**src/rtl/stump_sequencer_pkg.sv**
```systemverilog
// Shared Stump definitions: sequencer state encodings and the LDST opcode.
// Imported by the sequencer and its wait timer.
package stump_sequencer_pkg;

    typedef enum logic [1:0] {
        FETCH   = 2'b00,
        EXECUTE = 2'b01,
        MEMORY  = 2'b10
    } stump_state_e;

    localparam logic [2:0] LDST = 3'b111;

    localparam int TIMER_W = 16;

    function automatic logic is_mem_state(input logic [1:0] s);
        return (s == FETCH) || (s == MEMORY);
    endfunction

endpackage

```
**src/rtl/stump_sequencer_wait_timer.sv**
```systemverilog
// Consecutive not-ready cycle counter; expired fires in the cycle
// that would make the WAIT_LIMIT-th consecutive stall.
module stump_wait_timer
    import stump_sequencer_pkg::*;
#(
    parameter int unsigned WAIT_LIMIT = 255
) (
    input  logic clk,
    input  logic rst,
    input  logic count_en,
    input  logic clear,
    output logic expired
);

    localparam logic [TIMER_W-1:0] LAST = TIMER_W'(WAIT_LIMIT - 1);

    logic [TIMER_W-1:0] count;

    assign expired = count_en && (count == LAST);

    always_ff @(posedge clk or posedge rst) begin
        if (rst) begin
            count <= '0;
        end else if (clear || expired) begin
            count <= '0;
        end else if (count_en) begin
            count <= count + TIMER_W'(1);
        end
    end

endmodule

```
**src/rtl/stump_sequencer.sv**
```systemverilog
// Stump fetch/execute/memory sequencer with wait states, debug run control,
// bus timeout abort and retired-instruction / stall counters.
module stump_sequencer
    import stump_sequencer_pkg::*;
#(
    parameter bit          START_HALTED = 1'b0,
    parameter int unsigned WAIT_LIMIT   = 255,
    parameter int          CNT_W        = 16
) (
    input  logic             clk,
    input  logic             rst,
    input  logic [2:0]       opcode,
    input  logic             mem_ready,
    input  logic             run_req,
    input  logic             halt_req,
    input  logic             step_req,
    input  logic             cnt_clr,
    output logic [1:0]       state,
    output logic             mem_req,
    output logic             commit,
    output logic             ir_en,
    output logic             halted,
    output logic             bus_error,
    output logic [CNT_W-1:0] instr_count,
    output logic [CNT_W-1:0] stall_count
);

    stump_state_e state_q, state_d;
    logic         halted_q, halted_d;
    logic         pend_q, pend_d;
    logic         berr_q, berr_d;
    logic         stall;
    logic         retire;
    logic         expired;
    logic         is_ldst;

    assign is_ldst = (opcode == LDST);

    // Strobes are forced low during reset so an in-flight access is dropped.
    assign mem_req = ~rst & ~halted_q & is_mem_state(state_q);
    assign stall   = mem_req & ~mem_ready;

    always_comb begin
        commit = 1'b0;
        if (!rst) begin
            case (state_q)
                FETCH, MEMORY: commit = mem_req & mem_ready;
                EXECUTE:       commit = ~halted_q;
                default:       commit = 1'b0;
            endcase
        end
    end

    assign ir_en  = commit & (state_q == FETCH);
    assign retire = commit &
                    (((state_q == EXECUTE) & ~is_ldst) |
                     (state_q == MEMORY));

    stump_wait_timer #(
        .WAIT_LIMIT (WAIT_LIMIT)
    ) u_wait_timer (
        .clk      (clk),
        .rst      (rst),
        .count_en (stall),
        .clear    (commit),
        .expired  (expired)
    );

    always_comb begin
        state_d  = state_q;
        halted_d = halted_q;
        pend_d   = pend_q;
        berr_d   = berr_q;

        case (state_q)
            FETCH:   if (commit) state_d = EXECUTE;
            EXECUTE: if (commit) state_d = is_ldst ? MEMORY : FETCH;
            MEMORY:  if (commit) state_d = FETCH;
            default: state_d = FETCH;
        endcase

        if (expired) begin
            state_d  = FETCH;
            halted_d = 1'b1;
            pend_d   = 1'b0;
            berr_d   = 1'b1;
        end else if (halted_q) begin
            state_d = FETCH;
            // halt_req outranks run/step; step outranks run.
            if (halt_req) begin
                halted_d = 1'b1;
            end else if (step_req) begin
                halted_d = 1'b0;
                pend_d   = 1'b1;
            end else if (run_req) begin
                halted_d = 1'b0;
                berr_d   = 1'b0;
            end
        end else begin
            if (halt_req) pend_d = 1'b1;
            if (retire && pend_q) begin
                state_d  = FETCH;
                halted_d = 1'b1;
                pend_d   = 1'b0;
            end
        end
    end

    always_ff @(posedge clk or posedge rst) begin
        if (rst) begin
            state_q  <= FETCH;
            halted_q <= START_HALTED;
            pend_q   <= 1'b0;
            berr_q   <= 1'b0;
        end else begin
            state_q  <= state_d;
            halted_q <= halted_d;
            pend_q   <= pend_d;
            berr_q   <= berr_d;
        end
    end

    always_ff @(posedge clk or posedge rst) begin
        if (rst) begin
            instr_count <= '0;
            stall_count <= '0;
        end else if (cnt_clr) begin
            instr_count <= '0;
            stall_count <= '0;
        end else begin
            if (retire)
                instr_count <= instr_count + CNT_W'(1);
            if (stall && (stall_count != '1))
                stall_count <= stall_count + CNT_W'(1);
        end
    end

    assign state     = state_q;
    assign halted    = halted_q;
    assign bus_error = berr_q;

endmodule

```
**config.mk**
```make
export PLATFORM = asap7
export DESIGN_NAME = stump_sequencer
export DESIGN_NICKNAME = d
export VERILOG_FILES = /design/src/rtl/stump_sequencer_pkg.sv /design/src/rtl/stump_sequencer_wait_timer.sv /design/src/rtl/stump_sequencer.sv
export SDC_FILE = /design/constraint.sdc
export NUM_CORES = 1
export LEC_CHECK = 0
export BUFFER_PORTS_ARGS = -buffer_cell BUFx2_ASAP7_75t_R
export CAP_MARGIN = 20
export CORE_ASPECT_RATIO = 0.7
export CORE_MARGIN = 1
export CORE_UTILIZATION = 58
export CORNER = BC
export CTS_CLUSTER_SIZE = 12
export DETAILED_ROUTE_END_ITERATION = 12
export PLACE_DENSITY = 0.85
export RECOVER_POWER = 25
export SYNTH_ARGS = -nofsm -noshare
export SYNTH_HDL_FRONTEND = slang
export SYNTH_HIERARCHICAL = 1
export SYNTH_MINIMUM_KEEP_SIZE = 0
export SYNTH_SLANG_ARGS = --single-unit
```
**constraint.sdc**
```tcl
# times in ps, capacitances in fF
create_clock -name clk -period 320 [get_ports clk]
set_input_delay 16 -clock clk [delete_from_list [all_inputs] [get_ports clk]]
set_output_delay 16 -clock clk [all_outputs]
set_load 5 [all_outputs]
```
* Yosys cells after proc, flatten, opt, wreduce, memory -nomap -nowiden
Index checks and enable logic that the tools add are counted.
** Storage, ports and cells
- Register bits after elaboration :: 53
- Bits in latches :: 0
- Memory bits (writable) :: 0
- ROM bits :: 0
- Output and inout bits :: 39
- Logic and storage cells :: 83
- Memories kept :: 0
** Operators by class
- $add $sub $neg :: 3
- Multiply operators :: 0
- Divide/modulo/power cells :: 0
- Order comparisons :: 0
- Equality and inequality tests :: 12
- Shift-type cells :: 0
- Muxes and demuxes :: 33
- Bitwise gates (word level) :: 12
- Reductions and logical operators :: 16
** Operator list (count)
- $mux 16 :: 6
- $add 16x1->16 const B :: 3
- $mux 1 :: 18
- $eq 16x8->1 const B :: 1
- $ne 16x16->1 const B :: 1
- $ne 5x3->1 const B :: 3
- $mux 2 :: 7
- $reduce_bool 2->1 :: 5
- $and 1x1->1 :: 7
- $ne 3x2->1 const B :: 2
- $pmux 2 s3 :: 1
- $reduce_and 3->1 :: 2
- $ne 2x1->1 const B :: 2
- $not 1->1 :: 4
- $reduce_and 4->1 :: 1
- $reduce_bool 4->1 :: 1
- $eq 3x3->1 const B :: 1
- $logic_and 1x1->1 :: 3
- $eq 2x1->1 const B :: 1
- $eq 2x2->1 const B :: 1
- $logic_not 2->1 :: 1
- $logic_or 1x1->1 :: 2
- $pmux 1 s2 :: 1
- $reduce_or 2->1 :: 1
- $or 1x1->1 :: 1

* Longest topological paths before layout
Gate-level depths: netlist (run 1).
- Word-level depth :: 11
- Gate-level depth with buffers :: 9

* Modules after synthesis
The synthesis (run 1) kept the hierarchy.
** Modules (own cells, without submodules)
- stump_sequencer :: instances 1, cells an instance 231, area an instance 32.499 um^2
- stump_wait_timer :: instances 1, cells an instance 88, area an instance 13.457 um^2

* Worst setup path after synthesis (run 1)
No wires, ideal clock.
- Path type :: input port to flip-flop
- From :: input port rst
- To :: register u_wait_timer.count[8]
- Library setup time :: 14.5 ps
- Data arrival time :: 279.7 ps
- Required time :: 305.5 ps
- Path slack :: 25.8 ps
- Cell stages on the path :: 8
- Buffers on the path :: 1
- Path through :: INVx1 AND2x2 AND2x2 NOR2x1 OR4x1 BUFx3 XOR2x2 AND2x4
** On the way
- Longest elaborated chain between the ends :: 8
- Elaborated cells on any way between the ends :: 11
** RTL lines
- from (decl) :: line stump_sequencer.sv:11 : input logic rst,
- $not 1->1 :: line stump_sequencer.sv:40 : assign mem_req = ~rst & ~halted_q & is_mem_state(state_q);
- $and 1x1->1 (2 in series) :: line stump_sequencer.sv:40
- $and 1x1->1 :: line stump_sequencer.sv:47 : FETCH, MEMORY: commit = mem_req & mem_ready;
- $pmux 1 s2 :: line stump_sequencer.sv:46 : case (state_q)
- $mux 1 (*) :: line stump_sequencer.sv:45 : if (!rst) begin
- named net commit :: line stump_sequencer.sv:20 : output logic commit,
- $logic_or 1x1->1 (*) :: line stump_sequencer_wait_timer.sv:24 : end else if (clear || expired) begin
- $mux 16 or $reduce_bool 2->1 (tied branches)
- to (signal assigned) :: line stump_sequencer_wait_timer.sv:27 : count <= count + TIMER_W'(1);
- to (decl) :: line stump_sequencer_wait_timer.sv:17 : logic [TIMER_W-1:0] count;
The timed path passes the listed nets; every way through them passes the cells marked *.
A chain may end at the register's enable or synchronous reset.

* Worst setup path after layout (run 1)
- From :: register state_q[0] (netlist: state[0])
- To :: register u_wait_timer.count[8]
** On the way
- Elaborated cells on any way between the ends :: 14
** RTL lines
- from (decl) :: line stump_sequencer.sv:28 : stump_state_e state_q, state_d;
- from (signal assigned) :: line stump_sequencer.sv:116 : state_q <= state_d;
- $eq 2x2->1 or $logic_not 2->1 (tied branches) :: line stump_sequencer_pkg.sv:16 : return (s == FETCH) || (s == MEMORY);
- $logic_or 1x1->1 (*) :: line stump_sequencer_pkg.sv:16
- $and 1x1->1 (*) :: line stump_sequencer.sv:40
- $and 1x1->1 (*) :: line stump_sequencer.sv:41 : assign stall = mem_req & ~mem_ready;
- named net stall :: line stump_sequencer.sv:32 : logic stall;
- $logic_and 1x1->1 :: line stump_sequencer_wait_timer.sv:19 : assign expired = count_en && (count == LAST);
- $logic_or 1x1->1 :: line stump_sequencer_wait_timer.sv:24
- $mux 16 or $reduce_bool 2->1 (tied branches)
Marks and branches as above.

==> flow_summary.yaml, run 1 <==
logic_synthesis:
  yosysWarnings: 33
  synth_area_per_cell_um2: 0.1441
  ys_ff_latch: 53
  dominantRegCellSynth: "DFFASRHQNx1"
  synth.most_common_cell: "DFFASRHQNx1"
  synth_area_um2: 45.96
  synth_area_leaders: "DFFASRHQNx1 44%, OA211x2 4.6%, XNOR2x2 4.5%"
  synth.distinct_cells: 37
  seq_area_frac_synth_pct: 43.72
  yosys.area.top_type: "DFFASRHQNx1"
  synthTopCellsByCount: "53 x DFFASRHQNx1, 46 x INVx1, 21 x AND3x1"
  netlist_instances: 319
  synthArstFlopShare_pct: 100.0
  synth_top_area_share_pct: 43.72
sta:
  slew_headroom_pct: 57.17
  finalCriticalPeriod_ps: 274.7
  finClkSkew_ps: 4.850
  fin_crit_sh_pct: 85.83
  slew_violations: 0
  hold_viol_final: 0
  setup_viol: 0
  rsz0062_at_grt: "false"
  fin_setup_tns_ps: 0
  max_freq_ghz: 3.641
  setup_slack_ps: 45.33
  worst_pin_slew_ps: 137.1
setup_path:
  crit_fanout: 11
  start_kind: "flop"
  end_kind: "flop"
  crit_arrival_ps: 307
  path_class: "reg2reg"
  cp.required_ps: 352
global_routing:
  grt_pass1_vias: 3054
  grt_max_degree: 42
  track_usage_pct: 8.844
  grt.overflow.total: 0
  grt_pass1_wl_um: 1403
detailed_routing:
  drc: 0
  post_drt_via_cell_ratio: 7.189
  drt_iter0_drc: 76
  drt_wl_total_um: 858
  antenna_left: 0
  first_pass_iters: 4
  vias: 3393
  wl_per_cell_um: 1.818
pwr:
  powerDensity_nw_per_um2: 8955
  power_mw: 0.4746
  peakVddDrop_v: 0.003077
  p_leak_nw: 25.03
clock_tree:
  cts_tree: "built"
  post_cts_resize_count: 0
  ctsLongestPathBuffers: 2
  clkLatencyLatePin_ps: 42
  cts_root_buffer: "BUFx2"
  htreeDepth: 2
  cts.sinks: 53
  clkTransAtPathRegs_ps: 32
  cts_made_buffers: 5
  cts_setup_buffers: 0
layout:
  num_antenna_cells: 0
  design_area_um2: 53.00
  final_nets: 427
  synthToLayoutAreaGrowth_pct: 15.32
  final_layout_size_suffix_gt1_share_pct: 32.06
floorplanning:
  die_y_um: 9.447
  num_rows: 27
  pin_count: 49
  dieArea_um2: 119.4
  start_util_pct: 59.56
  core-area_um2: 77.16
  fp.dieW_um: 12.64
run:
  maxCapViolCount: 0
run_status:
  status: "finished, final reports clean"
placed_design:
  gp_congestion: 0.6094
  dpl_cell_area_um2: 52.21
  port_buffers: 48
  hpwl_um: 648.5
  pre_cts_ws_ps: 53.15
min_path:
  hold_class: "in2reg"
path summary, 6_finish.rpt:
check                           slack, ps  cells past startpoint               endpoint            start
worst min-delay path                    3                      3                 halted         halt_req
worst max-delay path                   45                      7  u_wait_timer/count[8]         state[0]
min in group asynchronous               8                      3  u_wait_timer/count[8]              rst
worst max register to register         45                      7  u_wait_timer/count[8]         state[0]
worst min register to register         42                      1        stall_count[15]  stall_count[15]
max in group asynchronous             258                      4         stall_count[0]              rst
cell type report:
| cell class | count | area, um2 |
|---|---|---|
| clock buffers | 8 | 0.5832 |
| fillers | 409 | 24.16 |
| inverters | 49 | 2.202 |
| multi-input cells | 202 | 22.35 |
| flip-flops and latches | 53 | 20.09 |
| well taps | 54 | 1.575 |
| tie cells | 53 | 2.318 |
| repair buffers | 53 | 3.878 |
registers in the layout (all words and copies together) (netlist names):
register,cells
pend_q,1
state,2
u_wait_timer/count,16
halted,1
stall_count,16
instr_count,16
bus_error,1
repair_timing:
action | CTS | global route
hold endpoints to repair | 21 | 0
setup endpoints to repair | 0 | 0
hold buffers | 3 | 0
stage by stage:
step	util [%]	instances	hold WS, ps
floorplan	-	370	23.01
global placement	67.67	461	33.88
detailed placement	67.67	461	33.77
CTS	68.71	472	2.016
global route	68.69	472	0.6220
finish	68.69	472	2.715
cell families (layout without fill, tap and decap cells):
group | count (synthesis) | count (layout) | synth area share, %
simple gates | 125 | 125 | 27.51
compound gates | 62 | 62 | 15.89
buf+inv | 62 | 110 | 7.456
flops | 53 | 53 | 43.72
xor+xnor | 15 | 15 | 5.235
other cells | 2 | 53 | 0.1904
layer usage:
metal | wire length [um] | share of wire, % | global-route usage, %
M7 | 0 | 0 | 0
M3 | 410 | 48 | 17.00
M2 | 319 | 37 | 21.50
M4 | 101 | 12 | 2.431
M6 | 0 | 0 | 0
M5 | 27 | 3.1 | 2.247
power by group:
part / leakage [nW] / internal, mW / switching (mW) / total [mW]
clock network: 0.348 / 0.0333 / 0.0742 / 0.107
registers: 5.34 / 0.169 / 0.0282 / 0.198
logic: 19.3 / 0.0635 / 0.106 / 0.170
total: 25.0 / 0.266 / 0.209 / 0.475
critical path, cell delays in order (launching register included):
cell         delay, ps
DFFASRHQNx1         60
INVx2               17
OR4x1               38
INVx2               22
NOR2x1              26
OR4x1               52
XOR2x2              34
AND2x4              13
cells in the final DEF, fill, tap and decap left out, types with 3 or more instances in the layout:
cell,instances
OA21x2,3
NOR3x1,4
NOR2x1,15
OA211x2,18
AND4x1,7
OR4x1,18
NAND2x1,5
AOI21x1,3
AND5x2,3
AND3x1,21
BUFx2,60
INVx1,46
OR3x1,15
AO21x1,14
OR2x2,6
OR5x1,5
TIEHIx1,53
AND2x2,17
OAI21x1,16
AOI211x1,4
DFFASRHQNx1,53
XNOR2x2,13
Power figures use the tool's default switching activity.
==> inputs of run 2 (changes only) <==
Settings changed: ABC_AREA from default to 1, PLACE_DENSITY 0.85 to 0.84.
==> flow_summary.yaml, run 2 <==
run_status:
  status: "finished, final reports clean"
setup_path:
  cp.required_ps: 352
  max_stage_delay_ps: 53
  start_kind: "flop"
  end_kind: "flop"
  critical_path.cell_chain: "INVx3, NOR2x2, NAND2x2, OAI21x1, NOR2x2, INVx3, NAND2x1, OR3x1, OAI21x1, NAND2x2, NOR2x2"
  crit_fanout: 8
  crit_top_cell: "NOR2x2"
  cp_slowest_cell: "DFFASRHQNx1"
  path_class: "reg2reg"
  crit_arrival_ps: 294
floorplanning:
  die_y_um: 10.02
  fp.dieW_um: 13.45
  num_rows: 29
  pin_count: 49
  start_util_pct: 59.68
  core-area_um2: 89.22
  dieArea_um2: 134.7
detailed_routing:
  post_drt_via_cell_ratio: 6.610
  antenna_left: 0
  vias: 3629
  first_pass_iters: 4
  drt_iter0_drc: 83
  drt_wl_total_um: 944
  drc: 0
  wl_per_cell_um: 1.719
clock_tree:
  clkLatencyLatePin_ps: 44
  cts.sinks: 53
  ctsLongestPathBuffers: 2
  post_cts_resize_count: 0
  cts_made_buffers: 5
  clkTransAtPathRegs_ps: 21
  cts_setup_buffers: 0
  holdBufCountCts: 3
  cts_tree: "built"
  cts_root_buffer: "BUFx4"
  htreeDepth: 2
sta:
  hold_viol_final: 0
  finalCriticalPeriod_ps: 262.2
  worst_pin_slew_ps: 115.4
  max_freq_ghz: 3.813
  fin_crit_sh_pct: 81.95
  rsz0062_at_grt: "false"
  setup_viol: 0
  slew_headroom_pct: 63.95
  finClkSkew_ps: 2.900
  slew_violations: 0
  fin_setup_tns_ps: 0
global_routing:
  grt_pass1_vias: 3321
  grt.overflow.total: 0
  grt_pass1_wl_um: 1574
  grt_max_degree: 21
  track_usage_pct: 9.098
pwr:
  internal_power_mw: 0.3013
  seqPwrFrac_pct: 33.5
  p_switching_mw: 0.2709
  p_leak_nw: 29.55
  powerDensity_nw_per_um2: 9407
  peakVddDrop_v: 0.003957
  p_comb_share_pct: 43.5
  p_clk_share_pct: 23.0
  sw_frac_of_total_pct: 47.34
min_path:
  hold_class: "in2reg"
logic_synthesis:
  synthArstFlopShare_pct: 100.0
  netlist_instances: 388
  seq_area_frac_synth_pct: 37.73
  synth_area_leaders: "DFFASRHQNx1 38%, NOR2x1 7.2%, NAND2x1 7.1%"
  synthTopCellsByCount: "61 x INVx1, 53 x DFFASRHQNx1, 44 x NOR2x1"
  synth.distinct_cells: 36
  ys_ff_latch: 53
  synth_area_um2: 53.25
  synth.most_common_cell: "INVx1"
  yosysWarnings: 33
  synth_top_area_share_pct: 37.73
  dominantRegCellSynth: "DFFASRHQNx1"
  synth_area_per_cell_um2: 0.1372
  yosys.area.top_type: "DFFASRHQNx1"
layout:
  top_regs: "instr_count: 16 flops, stall_count: 16 flops, u_wait_timer/count: 16 flops"
  final_nets: 501
  seq_area_um2: 20.09
  fin_util_pct: 68.18
  final_layout_size_suffix_gt1_share_pct: 26.07
  layout_commonest_cell: "INVx1"
  multi_input_area_um2: 28.69
  synthToLayoutAreaGrowth_pct: 14.24
  num_antenna_cells: 0
  nFillCells: 454
  layout_common_cells: "61 x INVx1, 53 x DFFASRHQNx1, 53 x TIEHIx1, 53 x BUFx2, 44 x NOR2x1"
run:
  maxCapViolCount: 0
placed_design:
  port_buffers: 48
  gp_congestion: 0.5330
  hpwl_um: 755.1
-- run 2: power groups by stage --
stage          logic, mW  registers [mW]  clock network [mW]
4_1_cts            0.250           0.192               0.134
6_report           0.249           0.192               0.132
5_1_grt            0.259           0.193               0.140
3_3_place_gp       0.245           0.196                   0
2_1_floorplan      0.218           0.194                   0
3_5_place_dp       0.250           0.197                   0
-- run 2: metal layers --
metal	track usage, %	routed length (um)
M7	0	0
M6	0	0
M5	1.592	19
M4	3.532	116
M3	16.79	434
M2	22.71	374
-- run 2: cell type report --
class / instances / area share (%)
Clock buffer: 7 / 1.246
Timing Repair Buffer: 54 / 6.520
Tie cell: 53 / 3.811
Multi-Input combinational cell: 254 / 47.17
Tap cell: 58 / 2.780
Inverter: 70 / 5.441
Sequential cell: 53 / 33.03
-- run 2: worst paths after layout --
kind	depth (start not counted)	start	slack (ps)	end
max in group asynchronous	4	rst	224	stall_count[4]
worst min-delay path	5	halt_req	3	pend_q
worst max register to register	11	halted	58	u_wait_timer/count[15]
min in group asynchronous	3	rst	12	u_wait_timer/count[9]
worst min register to register	1	instr_count[2]	40	instr_count[2]
worst max-delay path	11	halted	58	u_wait_timer/count[15]
-- run 2: critical path: cells and delay by family, from the launching register on --
family	cells	cell delay (ps)
compound gates	2	54
buf+inv	2	27
flops	1	53
simple gates	7	112
-- run 2: metrics by stage --
step	area [um2]	total power, mW	hold WS (ps)	setup WS (ps)	std cells
6_report	60.83	0.5722	2.655	57.75	549
5_1_grt	60.83	0.5926	1.746	46.90	549
4_1_cts	61.02	0.5761	1.089	58.82	549
3_5_place_dp	60.04	0.4461	38.73	61.71	539
3_3_place_gp	59.78	0.4406	38.38	68.10	538
2_1_floorplan	55.48	0.4124	23.01	61.19	439
-- run 2: cell families (layout without fill, tap and decap cells) --
kind of cell / Yosys count / count (layout) / synth area share, %
AO/OA/AOI/OAI: 71 / 71 / 14.95
XOR/XNOR: 10 / 10 / 3.039
flip-flops: 53 / 53 / 37.73
buffers and inverters: 79 / 131 / 8.215
AND/OR/NAND/NOR: 173 / 173 / 35.90
other: 2 / 53 / 0.1643
==> inputs of run 3 (changes only) <==
Clock period 320 ps to 250 ps, I/O delays scaled along.
==> flow_summary.yaml, run 3 (synthesized netlist as in run 2, its figures left out) <==
sta:
  worst_pin_slew_ps: 134.7
  finalCriticalPeriod_ps: 233.2
  slew_violations: 0
  rsz0062_at_grt: "false"
  fin_crit_sh_pct: 93.26
  finClkSkew_ps: 3.453
  max_freq_ghz: 4.289
  fin_setup_tns_ps: 0
  slew_headroom_pct: 57.92
  hold_viol_final: 0
  setup_viol: 0
setup_path:
  crit_arrival_ps: 265
  crit_top_cell: "NOR2x2"
  cp.required_ps: 282
  path_class: "reg2reg"
  critical_path.cell_chain: "INVx3, NOR2x2, NAND2x2, NOR2x2, AND3x1, AND5x1, NOR2x1, NAND2x1, OAI22x1, AOI21x1"
  end_kind: "flop"
  max_stage_delay_ps: 53
  start_kind: "flop"
  crit_fanout: 6
  cp_slowest_cell: "DFFASRHQNx1"
pwr:
  peakVddDrop_v: 0.004737
  powerDensity_nw_per_um2: 12320
  p_leak_nw: 30.40
  power_mw: 0.7624
placed_design:
  dp.cells: 547
  port_buffers: 48
  dpl_cell_area_um2: 60.57
  hpwl_um: 760.2
  gp_congestion: 0.5307
clock_tree:
  cts_made_buffers: 5
  cts_tree: "built"
  cts_root_buffer: "BUFx4"
  htreeDepth: 2
  clkLatencyLatePin_ps: 45
  cts_setup_buffers: 0
  ctsLongestPathBuffers: 2
  clkTransAtPathRegs_ps: 20
  cts.sinks: 53
detailed_routing:
  drc: 0
  detailroute.wirelength.m3_um: 428
  antenna_left: 0
  wl_m4_um: 125
  first_pass_iters: 3
  vias: 3673
  routed.top_layer: "M5"
  post_drt_via_cell_ratio: 6.547
  wl_per_cell_um: 1.699
  drt-m2-wl_um: 382
  drt_iter0_drc: 136
  drt_wl_total_um: 953
layout:
  num_antenna_cells: 0
  final_layout_size_suffix_gt1_share_pct: 28.03
  top_regs: "instr_count: 16 flops, stall_count: 16 flops, u_wait_timer/count: 16 flops"
  synthToLayoutAreaGrowth_pct: 16.21
  multi_input_area_um2: 28.75
  fin_util_pct: 69.36
  layout_commonest_cell: "INVx1"
  seq_area_um2: 20.09
  design_area_um2: 61.88
  layout_common_cells: "61 x INVx1, 56 x BUFx2, 53 x DFFASRHQNx1, 53 x TIEHIx1"
  nFillCells: 467
  finalNonFillerCells: 561
  final_nets: 512
global_routing:
  grt_pass1_vias: 3329
  grt_pass1_wl_um: 1593
  grt.overflow.total: 0
  track_usage_pct: 9.129
  grt_max_degree: 38
floorplanning:
  dieArea_um2: 134.7
  start_util_pct: 59.68
  num_rows: 29
  core-area_um2: 89.22
  pin_count: 49
  die_y_um: 10.02
  fp.dieW_um: 13.45
run:
  maxCapViolCount: 0
min_path:
  hold_class: "in2reg"
run_status:
  status: "finished, final reports clean"
==> run 3: power by group <==
| part | switching (mW) | internal [mW] | leakage (nW) |
|---|---|---|---|
| registers | 0.0296 | 0.216 | 5.33 |
| logic | 0.225 | 0.116 | 24.4 |
| clock network | 0.102 | 0.0736 | 0.625 |
==> run 3: path summary, 6_finish.rpt <==
kind | start | endpoint | slack (ps) | cells after the start
setup reg to reg | halted | pend_q | 17 | 10
max in group asynchronous | rst | stall_count[3] | 195 | 4
setup / recovery | halted | pend_q | 17 | 10
hold / removal | mem_ready | state[0] | 2 | 3
hold reg to reg | instr_count[2] | instr_count[2] | 40 | 1
min in group asynchronous | rst | u_wait_timer/count[0] | 8 | 3
==> run 3: critical path, delay by kind of cell (launching register included) <==
| kind | cells | cell delay, ps |
|---|---|---|
| compound gates | 2 | 20 |
| buf+inv | 1 | 11 |
| flops | 1 | 53 |
| simple gates | 7 | 135 |
==> run 3: layout make-up <==
type / instances / share of cell area, %
clock buffer: 7 / 1.225
tie: 53 / 3.746
tap: 58 / 2.733
timing repair buffer: 65 / 7.893
multi-input combinational: 254 / 46.47
inverter: 70 / 5.349
clock inverter: 1 / 0.1178
sequential: 53 / 32.47
==> run 3: stage by stage <==
stage                     worst slack, ps  hold slack (ps)
final                               16.85            2.404
after CTS                           9.803          0.08558
after floorplan                    -8.813            19.51
after global placement              18.02            34.82
after global routing                7.850            1.364
after detailed placement            12.21            34.92
==> run 3: metal layers <==
layer,GRT usage (%),vias to the layer above
M1,-,1390
M2,23.98,2015
M3,15.97,241
M4,3.354,27
M5,1.624,0
M6,0,0
M7,0,-
==> run 3: timing repair <==
item,CTS,global route
endpoints found under the hold margin,20,1
endpoints found under the setup margin,0,1
hold buffers,5,1
resized for setup,0,1
